[config.mk]
export PLATFORM = asap7
export DESIGN_NAME = dsp_result_capture
export DESIGN_NICKNAME = d
export VERILOG_FILES = /design/src/rtl/dsp_result_capture.sv
export SDC_FILE = /design/constraint.sdc
export NUM_CORES = 1
export LEC_CHECK = 0
export BUFFER_PORTS_ARGS = -buffer_cell BUFx2_ASAP7_75t_R
export CAP_MARGIN = 20
export CELL_PAD_IN_SITES_DETAIL_PLACEMENT = 0
export CELL_PAD_IN_SITES_GLOBAL_PLACEMENT = 1
export CORE_MARGIN = 1.2
export CORE_UTILIZATION = 24
export CORNER = BC
export CTS_CLUSTER_SIZE = 14
export DETAILED_ROUTE_END_ITERATION = 12
export PLACE_DENSITY = 0.58
export SETUP_SLACK_MARGIN = 2.0
export SLEW_MARGIN = 20
export SYNTH_ARGS = -nofsm -noshare
export SYNTH_HDL_FRONTEND = slang
export SYNTH_SLANG_ARGS = --single-unit
[constraint.sdc]
# times in ps, capacitances in fF
create_clock -name clk -period 290 [get_ports clk]
set_input_delay 72.5 -clock clk [delete_from_list [all_inputs] [get_ports clk]]
set_output_delay 72.5 -clock clk [all_outputs]
set_load 0.5 [all_outputs]
[src/rtl/dsp_result_capture.sv]
// dsp_result_capture: samples the DSP multiplier Z result a fixed number of
// cycles after each strobe, folds it into a MISR signature, queues it in a
// small FIFO and serialises queued words LSB-first as 5 bytes over a
// valid/ready stream.
module dsp_result_capture #(
  parameter int unsigned LATENCY = 1,
  parameter int unsigned DEPTH   = 16,
  parameter logic [35:0] POLY    = 36'h8_0000_0057
) (
  input  logic                       clk,
  input  logic                       rst,
  input  logic                       strobe,
  input  logic [35:0]                z,
  input  logic                       clear,
  output logic [7:0]                 out_data,
  output logic                       out_valid,
  input  logic                       out_ready,
  output logic [$clog2(DEPTH):0]     fifo_level,
  output logic                       overflow,
  output logic [35:0]                signature,
  output logic [15:0]                word_count
);

  localparam int unsigned AW = $clog2(DEPTH);
  localparam int unsigned LW = AW + 1;

  typedef enum logic [0:0] {IDLE, SEND} state_t;

  logic cap_en;

  // ---------------------------------------------------------------------------
  // Strobe delay line: cap_en marks the cycle in which z is valid.
  // ---------------------------------------------------------------------------
  if (LATENCY == 0) begin : g_no_delay
    assign cap_en = strobe;
  end else begin : g_delay
    logic [LATENCY-1:0] dly_q, dly_d;

    // Shift strobe in at bit 0; clear flushes any strobes in flight.
    always_comb begin
      dly_d    = '0;
      dly_d[0] = strobe;
      for (int unsigned i = 1; i < LATENCY; i++) dly_d[i] = dly_q[i-1];
      if (clear) dly_d = '0;
    end

    // Delay line register.
    always_ff @(posedge clk or posedge rst) begin
      if (rst) dly_q <= '0;
      else     dly_q <= dly_d;
    end

    assign cap_en = dly_q[LATENCY-1];
  end

  // ---------------------------------------------------------------------------
  // FIFO, flags and signature
  // ---------------------------------------------------------------------------
  logic [35:0]   mem_q [DEPTH];
  logic [LW-1:0] wr_ptr_q, wr_ptr_d, rd_ptr_q, rd_ptr_d;
  logic          ovf_q, ovf_d;
  logic [35:0]   sig_q, sig_d;
  logic [15:0]   wc_q, wc_d;
  logic          full, empty, push, pop;

  // full/empty come from registered pointers only, so a same-cycle pop never
  // frees a slot for a write into a full FIFO.
  assign fifo_level = wr_ptr_q - rd_ptr_q;
  assign full       = (fifo_level == LW'(DEPTH));
  assign empty      = (fifo_level == '0);
  assign push       = cap_en && !full && !clear;

  // Pointer, flag, counter and MISR next-state.
  always_comb begin
    wr_ptr_d = wr_ptr_q + (push ? LW'(1) : LW'(0));
    rd_ptr_d = rd_ptr_q + (pop  ? LW'(1) : LW'(0));
    ovf_d    = ovf_q | (cap_en && full);
    wc_d     = wc_q + (push ? 16'd1 : 16'd0);
    sig_d    = sig_q;
    if (cap_en)
      sig_d = {sig_q[34:0], 1'b0} ^ (sig_q[35] ? POLY : '0) ^ z;
    if (clear) begin
      wr_ptr_d = '0;
      rd_ptr_d = '0;
      ovf_d    = 1'b0;
      wc_d     = '0;
      sig_d    = '0;
    end
  end

  // Pointer, flag, counter and MISR registers.
  always_ff @(posedge clk or posedge rst) begin
    if (rst) begin
      wr_ptr_q <= '0;
      rd_ptr_q <= '0;
      ovf_q    <= 1'b0;
      wc_q     <= '0;
      sig_q    <= '0;
    end else begin
      wr_ptr_q <= wr_ptr_d;
      rd_ptr_q <= rd_ptr_d;
      ovf_q    <= ovf_d;
      wc_q     <= wc_d;
      sig_q    <= sig_d;
    end
  end

  // FIFO storage write port.
  always_ff @(posedge clk) begin
    if (push) mem_q[wr_ptr_q[AW-1:0]] <= z;
  end

  assign overflow   = ovf_q;
  assign signature  = sig_q;
  assign word_count = wc_q;

  // ---------------------------------------------------------------------------
  // Serialiser
  // ---------------------------------------------------------------------------
  state_t      state_q, state_d;
  logic [39:0] shreg_q, shreg_d;
  logic [2:0]  idx_q, idx_d;

  // Next-state: load from FIFO head when idle, or back-to-back after the
  // last byte of a word so there is no bubble between words.
  always_comb begin
    state_d = state_q;
    shreg_d = shreg_q;
    idx_d   = idx_q;
    pop     = 1'b0;
    if (clear) begin
      state_d = IDLE;
      shreg_d = '0;
      idx_d   = '0;
    end else begin
      case (state_q)
        IDLE: begin
          if (!empty) begin
            pop     = 1'b1;
            shreg_d = {4'h0, mem_q[rd_ptr_q[AW-1:0]]};
            idx_d   = '0;
            state_d = SEND;
          end
        end
        SEND: begin
          if (out_ready) begin
            if (idx_q == 3'd4) begin
              if (!empty) begin
                pop     = 1'b1;
                shreg_d = {4'h0, mem_q[rd_ptr_q[AW-1:0]]};
                idx_d   = '0;
              end else begin
                shreg_d = '0;
                idx_d   = '0;
                state_d = IDLE;
              end
            end else begin
              shreg_d = shreg_q >> 8;
              idx_d   = idx_q + 3'd1;
            end
          end
        end
        default: state_d = IDLE;
      endcase
    end
  end

  // Serialiser state register.
  always_ff @(posedge clk or posedge rst) begin
    if (rst) begin
      state_q <= IDLE;
      shreg_q <= '0;
      idx_q   <= '0;
    end else begin
      state_q <= state_d;
      shreg_q <= shreg_d;
      idx_q   <= idx_d;
    end
  end

  assign out_valid = (state_q == SEND);
  assign out_data  = shreg_q[7:0];

endmodule

# ---- After elaboration in Yosys (flattened, before gate mapping)
# Memory sizes are Yosys's and may differ from the RTL's.
# Cells that the tools add are included.
# Widths: inputs -> output; s select.
dict set report totals {
  ff_bits 108
  mem_bits_rw 576
  mem_bits_ro 0
  input_bits 41
  output_inout_bits 67
  latch_bits 0
  word_cells 64
  mem_count 1
}
# memory depth word_bits rd rd_ports_with_merged_regs write_ports line
set memory_table {}
lappend memory_table {mem_q 16 36 1 0 1 59} ;# logic [35:0] mem_q [DEPTH];
dict set report op_classes {
  n_eq_ne 4
  n_mul 0
  div 0
  n_lt_le_gt_ge 0
  n_reduce_logical 8
  add_sub_neg 5
  shift 0
  muxes 33
  n_bitwise 4
}
# cell count
set op_table {}
lappend op_table {{$mux 40} 4}
lappend op_table {{$mux 36} 4}
lappend op_table {{$pmux 40 s2} 1}
lappend op_table {{$xor 36x36->36} 2}
lappend op_table {{$add 16x1->16} 1}
lappend op_table {{$mux 16} 1}
lappend op_table {{$mux 1} 14}
lappend op_table {{$mux 3} 4}
lappend op_table {{$add 5x1->5} 2}
lappend op_table {{$mux 5} 2}
lappend op_table {{$ne 3x3->1 const B} 2}
lappend op_table {{$pmux 3 s2} 1}
lappend op_table {{$eq 5x5->1 const B} 1}
lappend op_table {{$logic_not 5->1} 1}
lappend op_table {{$sub 5x5->5} 1}
lappend op_table {{$pmux 1 s2} 2}
lappend op_table {{$add 3x1->3 const B} 1}
lappend op_table {{$eq 3x3->1 const B} 1}
lappend op_table {{$logic_and 1x1->1} 3}
lappend op_table {{$logic_not 1->1} 2}
lappend op_table {{$reduce_and 2->1} 1}
lappend op_table {{$reduce_bool 2->1} 1}
lappend op_table {{$not 1->1} 1}
lappend op_table {{$or 1x1->1} 1}

# ---- Logic depth before layout (Yosys ltp)
# Gate-level depths: netlist of run 1.
dict set report logic_depth {
  ltp_word 10
  depth_mapped 13
}

# ---- Worst setup path after synthesis of run 1
# OpenSTA, ideal clock, no wires.
dict set report synth_timing {
  path_kind {register to register}
  from {register rd_ptr_q[1]}
  to {register wr_ptr_q[4]}
  synth_period_minus_slack_ps 322.4
  t_required_ps 275.3
  slack_ps -32.4
  setup_time_ps 14.7
  stages_incl_launch_ff 12
  t_arrival_ps 307.8
  cell_sequence {DFFASRHQNx1 -> INVx2 -> BUFx2 -> FAx1 -> XNOR2x2 -> XNOR2x2 -> AND4x2 -> AO211x2 -> BUFx4f -> BUFx3 -> OA211x2 -> AO21x2}
}
dict set report synth_via {
  elab_chain_len 8
}
# item line
set synth_rtl {}
lappend synth_rtl {{start, declared} 60} ;# logic [LW-1:0] wr_ptr_q, wr_ptr_d, rd_ptr_q, rd_ptr_d;
lappend synth_rtl {{start signal, assigned} 101} ;# rd_ptr_q <= rd_ptr_d;
lappend synth_rtl {{$sub 5x5->5} 68} ;# assign fifo_level = wr_ptr_q - rd_ptr_q;
lappend synth_rtl {{$eq 5x5->1} 69} ;# assign full = (fifo_level == LW'(DEPTH));
lappend synth_rtl {{$logic_not 1->1} 71} ;# assign push = cap_en && !full && !clear;
lappend synth_rtl {{$logic_and 1x1->1 (2 in series)} 71}
lappend synth_rtl {{$mux 1} 75} ;# wr_ptr_d = wr_ptr_q + (push ? LW'(1) : LW'(0));
lappend synth_rtl {{$add 5x1->5} 75}
lappend synth_rtl {{$mux 5} 82} ;# if (clear) begin
lappend synth_rtl {{via wr_ptr_d[4]} 60}
lappend synth_rtl {{end signal, assigned} 100} ;# wr_ptr_q <= wr_ptr_d;
lappend synth_rtl {{end, declared} 60}
# The timed path passes the listed nets, and every way through them passes these cells.
# A chain may end at the register's enable or synchronous reset.

# ---- Final worst setup path of run 1
dict set report layout_timing {
  from {register rd_ptr_q[0]}
  to {output fifo_level[4]}
}
dict set report layout_via {
  elab_chain_len 1
}
# item line
set layout_rtl {}
lappend layout_rtl {{$sub 5x5->5} 68}
lappend layout_rtl {{end, declared} 18} ;# output logic [$clog2(DEPTH):0] fifo_level,
# No other way between the ends.

==> impl_metrics.json, run 1 <==
{
  "setup_viol": 635,
  "syn2layout_area_growth_pct": 19.76,
  "numCtsBuffers": 54,
  "final_antenna_net_count": 0,
  "numPortBuffers": 107,
  "tightest_slew_ps": 175.3,
  "dp_hpwl_um": 8713,
  "grt_pass1_wl_um": 20890,
  "rows": 165,
  "synth-warning-count": 1,
  "seq_area_frac_synth_pct": 42.80,
  "fin_crit_ps": 330.5,
  "grt_max_degree": 84,
  "layout_commonest_cell": "OA21x2",
  "crit_path_top_delay_cell": "DFFASRHQNx1",
  "power_density_mw_per_mm2": 20640,
  "path_common_cell": "BUFx3",
  "drt-total-wl_um": 15590,
  "cp_max_fo": 3,
  "fin_crit_sh_pct": 114.0,
  "maxSlewViolCount": 0,
  "status": "complete, but fails checks",
  "routedWlPerCell_um": 3.427,
  "num-nets-final": 4156,
  "hp-class": "primary input to asynchronous set/reset pin",
  "via_per_inst": 8.090,
  "finalClockSkew_ps": 11.60,
  "required_ps": 218,
  "grt.overflow.total": 0,
  "syn_area_per_cell_um2": 0.1268,
  "drtPass1Iterations": 4,
  "cts_tree": "done",
  "mostFrequentLayoutCells": "OA21x2 (709), DFFHQNx1 (576), NAND2x1 (448), INVx1 (398), OR3x1 (392)",
  "ys_async_sr_fraction_pct": 15.29,
  "dieHeight_um": 47.33,
  "io_pins": 108,
  "path_buf_inv": 4,
  "grt_pass1_vias": 30207,
  "violations": "negative setup slack",
  "ys_seq_elements": 680,
  "power_mw": 11.98,
  "drive_gt1_share_pct": 45.30,
  "syn_area_um2": 484.5,
  "antenna_cells": 0,
  "initial_core_util_pct": 24.24,
  "grt_usage_pct": 7.731,
  "clock_sinks": 680,
  "core_area_mm2": 0.001999,
  "synth.area.top_cells": "DFFHQNx1 (35%), OA21x2 (15%), NAND2x1 (10%)",
  "clock_latency_ps": 76,
  "finalHoldViolations": 0,
  "drcViolationCount": 0,
  "r2r_slack_ps": -39,
  "rsz0062_at_grt": "true",
  "slew_headroom_pct": 45.23,
  "clkTransAtPathRegs_ps": 11,
  "synth-main-ff-cell": "DFFHQNx1",
  "crit_arrival_ps": 258,
  "syn_inst": 3821,
  "yosys.cell_types.count": 39,
  "place.gp.congestion": 0.5553,
  "yosys.area.top_type": "DFFHQNx1",
  "clk_path_buf_depth": 3,
  "clock-root-buffer": "BUFx16f",
  "critPathMaxStageDelay_ps": 46,
  "yosysTopAreaCellShare_pct": 34.67,
  "crit_chain": "INVx2 -> AND2x4 -> FAx1 -> BUFx3 -> AO21x1 -> AO221x1 -> BUFx3 -> AND2x4 -> BUFx3",
  "path_delay_family": "buffers and inverters",
  "peakVddDrop_mv": 8.717,
  "fin_ws_ps": -40.49,
  "dieArea_mm2": 0.002240,
  "pre_cts_ws_ps": -15.96,
  "start_kind": "flip-flop",
  "cap_violations": 0,
  "vias": 36809,
  "cp-end-kind": "output pin",
  "first_iter_violations": 567,
  "critPathKind": "flip-flop to output pin",
  "fmax_ghz": 3.026,
  "htree_levels": 2,
  "cellLeakagePower_nw": 448.0,
  "die_width_um": 47.33
}
==> layout make-up <==
cell class	instances	area, µm²
Multi-Input combinational cell	2356	239.1
Fill cell	8685	1419
Tie cell	104	4.549
Clock inverter	1	0.1021
Tap cell	413	12.04
Clock buffer	78	25.88
Sequential cell	680	207.4
Inverter	407	17.98
Timing Repair Buffer	511	73.28
==> through the flow <==
step           std cells  hold slack, ps  util [%]  setup TNS, ps  cell area, µm²
3_3_place_gp        4275           42.18     25.25          -4121           504.8
4_1_cts             4473          0.4942     27.97          -3055           559.2
6_report            4550           12.73     29.03         -12417           580.3
3_5_place_dp        4275           42.62     25.25          -2289           504.8
5_1_grt             4550           7.299     29.03         -17806           580.3
2_1_floorplan       3924           40.16         -          -8466           490.1
==> power by group <==
| group | internal, mW | total (mW) | switching, mW |
|---|---|---|---|
| clock | 2.64 | 4.05 | 1.41 |
| combinational | 2.00 | 3.61 | 1.61 |
| sequential | 4.04 | 4.31 | 0.276 |
==> registers in the layout, summed over array words and instances, names as in the netlist <==
name and count:
overflow 1, rd_ptr_q 5, word_count 16, mem_q 576, shreg_q 36, cap_en 1, signature 36, out_valid 1
idx_q 3, wr_ptr_q 5
==> synthesized netlist by cell type, types with 23 or more instances <==
| master | instances |
|---|---|
| BUFx3 | 64 |
| DFFHQNx1 | 576 |
| NAND2x1 | 579 |
| XNOR2x2 | 48 |
| OR3x1 | 392 |
| AO21x1 | 166 |
| INVx1 | 403 |
| BUFx2 | 308 |
| OA21x2 | 709 |
| AND3x1 | 35 |
| DFFASRHQNx1 | 104 |
| OR2x2 | 23 |
| OA211x2 | 217 |
| AND2x2 | 82 |
| AO22x1 | 35 |
==> kinds of logic (layout without fill, tap and decap cells) <==
logic type / after synthesis / in the layout / share of synthesized area (%)
AOI/OAI and AO/OA: 1164 / 1164 / 25.15
buffers and inverters: 784 / 997 / 9.624
adders and majority gates: 1 / 1 / 0.04213
xor gates and xnor gates: 51 / 51 / 1.688
other: 1 / 104 / 0.009028
and+or+nand+nor: 1140 / 1140 / 20.68
DFF: 680 / 680 / 42.80
==> timing repair <==
action,CTS,global route
setup buffers,61,64
pin swaps,180,205
hold endpoints to repair,1,0
setup endpoints to repair,443,634
cloned,62,35
resized for setup,353,281
hold buffers,1,0
==> layer usage <==
metal	part of all wire, %	track usage, %	wire length [µm]	vias up
M7	0	0	0	-
M1	-	-	-	13064
M6	0	0	0	0
M4	9.0	1.749	1403	219
M2	42	19.48	6582	21469
M5	1.8	1.067	284	0
M3	47	15.23	7321	2057
==> worst paths after layout <==
path	to	depth (start not counted)	startpoint
min in group clk	cap_en	3	strobe
worst min register to register	word_count[14]	1	word_count[14]
worst max register to register	shreg_q[26]	12	rd_ptr_q[0]
worst min-delay path	word_count[12]	2	rst
worst max-delay path	fifo_level[4]	9	rd_ptr_q[0]
max in group asynchronous	signature[32]	3	rst
Note: power is estimated with default switching activity, not from simulation.
==> run 2: changes to the inputs <==
Settings changed: SKIP_LAST_GASP set to 1.
==> run 2 against run 1 <==
Compared with the run above: power about the same; clock skew down 0.81 ps; flip-flop and latch count unchanged; clock-buffer cell count unchanged; hold slack better by 0.093 ps; critical path depth up 3; fmax down 0.43%; the run still ends with negative setup slack unresolved; final cell count about the same; non-clock buffer count up 1; largest power group unchanged.
==> impl_metrics.json, run 2 (synthesized netlist as in run 1, its figures left out) <==
{
  "finalClockSkew_ps": 10.79,
  "maxSlewViolCount": 0,
  "vias": 36772,
  "setup_viol": 635,
  "r2r_slack_ps": -42,
  "tightest_slew_ps": 179.4,
  "first_iter_violations": 628,
  "largest_reg_flops": 576,
  "p_clk_share_pct": 33.8,
  "clock_latency_ps": 75,
  "routedWlPerCell_um": 3.429,
  "p_switching_mw": 3.287,
  "num-nets-final": 4157,
  "status": "complete, but fails checks",
  "io_pins": 108,
  "rsz0062_at_grt": "true",
  "antenna_cells": 0,
  "clkTransAtPathRegs_ps": 11,
  "dr_wl_m4_um": 1372,
  "rows": 165,
  "core_area_mm2": 0.001999,
  "hp-class": "primary input to asynchronous set/reset pin",
  "final_antenna_net_count": 0,
  "cp_max_fo": 67,
  "wl_m2_um": 6586,
  "drtPass1Iterations": 4,
  "clock-root-buffer": "BUFx16f",
  "clk_path_buf_depth": 3,
  "swShare_pct": 27.46,
  "htree_levels": 2,
  "syn2layout_area_growth_pct": 19.47,
  "via_per_inst": 8.080,
  "grt_pass1_wl_um": 20890,
  "required_ps": 356,
  "drt-total-wl_um": 15610,
  "drcViolationCount": 0,
  "cts_tree": "done",
  "power_mw": 11.97,
  "n_fill_cell": 8707,
  "dieHeight_um": 47.33,
  "numPortBuffers": 107,
  "fin_ws_ps": -41.93,
  "numCtsBuffers": 54,
  "dieArea_mm2": 0.002240,
  "clock_sinks": 680,
  "multi_input_area_um2": 238.6,
  "initial_core_util_pct": 24.24,
  "cap_violations": 0,
  "p_int_mw": 8.683,
  "cp-end-kind": "flip-flop",
  "critPathKind": "flip-flop to flip-flop",
  "slew_headroom_pct": 43.92,
  "grt.overflow.total": 0,
  "power_density_mw_per_mm2": 20680,
  "finish.utilization_pct": 28.96,
  "layout_commonest_cell": "OA21x2",
  "violations": "negative setup slack",
  "dp_hpwl_um": 8713,
  "mostFrequentLayoutCells": "OA21x2 (709), DFFHQNx1 (576), NAND2x1 (456), INVx1 (399), OR3x1 (392)",
  "place.gp.congestion": 0.5553,
  "regArea_um2": 207.4,
  "fin_crit_ps": 331.9,
  "pwr-share-seq_pct": 36.0,
  "dr_wl_m3_um": 7321,
  "fmax_ghz": 3.013,
  "crit_arrival_ps": 398,
  "cellLeakagePower_nw": 445.4,
  "peakVddDrop_mv": 8.727,
  "fin_crit_sh_pct": 114.5,
  "grt_usage_pct": 7.728,
  "die_width_um": 47.33,
  "comb_power_share_pct": 30.1,
  "grt_max_degree": 84,
  "start_kind": "flip-flop",
  "drive_gt1_share_pct": 45.09,
  "grt_pass1_vias": 30213,
  "finalHoldViolations": 0
}
run 2: cell types whose count changed in the layout (fill, tap and decap cells not counted):
| cell | delta |
|---|---|
| BUFx6f | -2 |
| BUFx3 | +7 |
| INVx1 | +1 |
| BUFx2 | +1 |
| BUFx12f | -5 |
| NAND2x2 | -8 |
| INVx3 | -1 |
| NAND2x1 | +8 |
run 2: routing by layer:
layer  up-vias  part of all wire, %  GRT usage, %
M2       21495                   42         19.47
M6           2                 0.15             0
M1       13066                    -             -
M4         239                  8.8         1.749
M7           -                0.032             0
M3        1966                   47         15.22
M5           4                  1.9         1.070
run 2: power groups by stage:
| stage | sequential [mW] | combinational (mW) | clock, mW |
|---|---|---|---|
| final | 4.31 | 3.61 | 4.05 |
| after CTS | 4.31 | 3.51 | 4.07 |
| after floorplan | 4.36 | 2.85 | 0 |
| after detailed placement | 4.38 | 3.29 | 0 |
| after global routing | 4.33 | 3.74 | 4.19 |
| after global placement | 4.38 | 3.29 | 0 |
run 2: path summary, 6_finish.rpt:
check                                    start        endpoint  cells past startpoint
worst min register to register  word_count[14]  word_count[14]                      1
min in group clk                        strobe          cap_en                      3
worst min-delay path                       rst  word_count[12]                      2
worst max-delay path               rd_ptr_q[0]     shreg_q[26]                     12
worst max register to register     rd_ptr_q[0]     shreg_q[26]                     12
max in group asynchronous                  rst   signature[32]                      3
run 2: area by class of cell:
cell class,instances,share of cell area [%]
clock inverter,1,0.01763
tap,413,2.081
sequential,680,35.83
tie,104,0.7859
timing repair buffer,512,12.50
multi-input combinational,2356,41.22
inverter,407,3.101
clock buffer,78,4.471
run 2: worst max-delay path, cell delays in order, from the launching register on:
cell         delay (ps)
DFFASRHQNx1          46
BUFx3                18
BUFx12f              14
BUFx4f               15
BUFx16f              17
BUFx12f              30
NAND2x1               7
OA211x2              27
AO21x1               16
OR3x1                19
AO21x1               18
AO22x2               25
OA21x2               18
run 2: per-stage QoR:
step	TNS [ps]	hold WS [ps]	instance area (µm²)	worst slack, ps	instances
6_report	-12740	12.82	578.9	-41.93	4551
5_1_grt	-17553	9.041	578.9	-52.64	4551
4_1_cts	-3253	0.4942	558.6	-51.05	4473
3_5_place_dp	-2289	42.62	504.8	-15.96	4275
3_3_place_gp	-4121	42.18	504.8	-15.88	4275
2_1_floorplan	-8466	40.16	490.1	-17.49	3924
run 2: what timing repair did:
| action | CTS | global route |
|---|---|---|
| hold buffers | 1 | 0 |
| setup buffers | 61 | 63 |
| gates cloned | 62 | 34 |
| pin swaps | 134 | 195 |
| gates resized for setup | 334 | 278 |
| endpoints found under the hold margin | 1 | 0 |
| setup endpoints to repair | 443 | 634 |
==> run 3: changes to the inputs <==
Settings changed: CORE_UTILIZATION 24 to 30, PLACE_DENSITY 0.58 to 0.67, SETUP_SLACK_MARGIN 2.0 to 40.0.
==> run 3 against run 2 <==
Compared with the run above: the run still ends with negative setup slack unresolved; critical path depth increased by 5; clock skew is 0.31 ps higher; core utilization increased by 7.4 points; combinational power rose by 2%; via count rose by 1.1%; global-route usage up 1.5 points.
==> impl_metrics.json, run 3 (synthesized netlist as in run 1, its figures left out) <==
{
  "status": "complete, but fails checks",
  "violations": "negative setup slack",
  "layout_commonest_cell": "OA21x2",
  "required_ps": 361,
  "grt.overflow.total": 0,
  "drcViolationCount": 0,
  "drt-total-wl_um": 14900,
  "path_common_cell": "BUFx6f",
  "initial_core_util_pct": 30.22,
  "largest_reg_flops": 576,
  "top_layer_used": "M6",
  "wl_m2_um": 5896,
  "finalClockSkew_ps": 11.11,
  "tightest_slew_ps": 145.9,
  "fin_ws_ps": -56.01,
  "cp_max_fo": 6,
  "fin_crit_ps": 346.0,
  "path_delay_family": "buffers and inverters",
  "dp_hpwl_um": 7962,
  "n_fill_cell": 7231,
  "r2r_slack_ps": -56,
  "numPortBuffers": 107,
  "reg2reg_depth": 17,
  "start_kind": "flip-flop",
  "finalHoldViolations": 0,
  "cellLeakagePower_nw": 458.5,
  "clock-root-buffer": "BUFx8",
  "cap_violations": 0,
  "dr_wl_m4_um": 1575,
  "mostFrequentLayoutCells": "OA21x2 (709), DFFHQNx1 (576), INVx1 (398), OR3x1 (392), NAND2x1 (370)",
  "grt_max_degree": 83,
  "power_density_mw_per_mm2": 19150,
  "min_path_cells": 3,
  "die_width_um": 42.59,
  "crit_chain": "INVx2 -> AND2x4 -> FAx1 -> BUFx3 -> AO21x1 -> AO221x1 -> BUFx3 -> BUFx3 -> AND4x2 -> BUFx6f -> AO21x2 -> BUFx6f -> BUFx6f -> NOR2x2 -> BUFx6f -> BUFx12f -> OA21x2",
  "min-delay-start": "strobe",
  "rows": 148,
  "slew_headroom_pct": 54.42,
  "syn2layout_area_growth_pct": 20.27,
  "cts_tree": "done",
  "dr_wl_m3_um": 7176,
  "clkTransAtPathRegs_ps": 11,
  "fin_crit_sh_pct": 119.3,
  "dieArea_mm2": 0.001814,
  "routedWlPerCell_um": 3.281,
  "critPathMaxStageDelay_ps": 45,
  "r2r-start": "rd_ptr_q[0]",
  "peakVddDrop_mv": 7.086,
  "power_mw": 11.16,
  "drtPass1Iterations": 4,
  "io_pins": 108,
  "htree_levels": 2,
  "first_iter_violations": 656,
  "clock_sinks": 680,
  "antenna_cells": 0,
  "setup_viol": 644,
  "rr_endpoint": "mem_q[7][30]",
  "vias": 37177,
  "crit_arrival_ps": 417,
  "grt_pass1_wl_um": 20260,
  "final_antenna_net_count": 0,
  "grt_usage_pct": 9.235,
  "num-nets-final": 4191,
  "path_buf_inv": 9,
  "crit_path_top_delay_cell": "DFFASRHQNx1",
  "clk_path_buf_depth": 3,
  "via_per_inst": 8.185,
  "cp-end-kind": "flip-flop",
  "drive_gt1_share_pct": 47.61,
  "dieHeight_um": 42.59,
  "maxSlewViolCount": 0,
  "fmax_ghz": 2.890,
  "place.gp.congestion": 0.5578,
  "rsz0062_at_grt": "true",
  "numCtsBuffers": 54,
  "clock_latency_ps": 83,
  "pre_cts_ws_ps": -11.44,
  "min_to": "cap_en",
  "critPathKind": "flip-flop to flip-flop",
  "core_area_mm2": 0.001603,
  "hp-class": "primary input to flip-flop",
  "grt_pass1_vias": 30484
}
[run 3: cell count changes in the layout (fill, tap and decap cells not counted), sizes merged]
cell     previous run  this run
BUF               590       618
AO21              169       171
INV               408       410
CKINVDC             0         1
[run 3: what timing repair did]
action	4_1_cts	5_1_grt
hold buffers	2	0
resized for setup	476	295
cloned	92	28
setup endpoints to repair	649	650
pin swaps	194	164
setup buffers	90	42
hold endpoints to repair	3	0
[run 3: power breakdown]
group          switching [mW]  internal [mW]  leakage, nW
registers               0.298           4.04         95.7
logic                    1.64           2.04          345
clock network            1.40           1.74         18.2
[run 3: worst max-delay path by stage]
stage | start | to | slack (ps) | depth (start not counted)
CTS | rd_ptr_q[0] | fifo_level[4] | -53 | 9
global placement | rd_ptr_q[0] | mem_q[10][30] | -14 | 11
detailed placement | rd_ptr_q[0] | mem_q[10][30] | -11 | 11
finish | rd_ptr_q[0] | mem_q[7][30] | -56 | 17
global route | rd_ptr_q[0] | mem_q[7][30] | -62 | 17
floorplan | rd_ptr_q[1] | mem_q[14][10] | -17 | 12
[run 3: final cells by class]
cell class / instances / area, µm² / share of cell area [%]
timing repair buffer: 544 / 79.36 / 13.62
sequential: 680 / 207.4 / 35.59
clock inverter: 4 / 0.7727 / 0.1326
tie: 104 / 4.549 / 0.7806
inverter: 407 / 17.98 / 3.085
multi-input combinational: 2358 / 243.8 / 41.84
tap: 371 / 10.82 / 1.857
clock buffer: 74 / 18.05 / 3.098
[run 3: worst min-delay path, stage by stage]
cell	delay, ps
BUFx2	10
BUFx2	12
AND2x2	12
[run 3: through the flow]
stage	utilization, %	std cells	setup TNS, ps	cell area, µm²	hold slack [ps]
2_1_floorplan	-	3924	-8466	490.1	40.16
3_3_place_gp	31.22	4210	-3506	500.5	42.44
3_5_place_dp	31.22	4210	-2229	500.5	43.38
4_1_cts	34.89	4472	-10997	559.4	4.054
5_1_grt	36.35	4542	-26562	582.7	5.227
6_report	36.35	4542	-22668	582.7	12.33
[run 3: metal layers]
layer / up-vias / GRT usage [%]
M2: 21345 / 22.88
M4: 244 / 2.071
M5: 2 / 1.027
M1: 13137 / -
M3: 2449 / 18.80
M7: - / 0
M6: 0 / 0
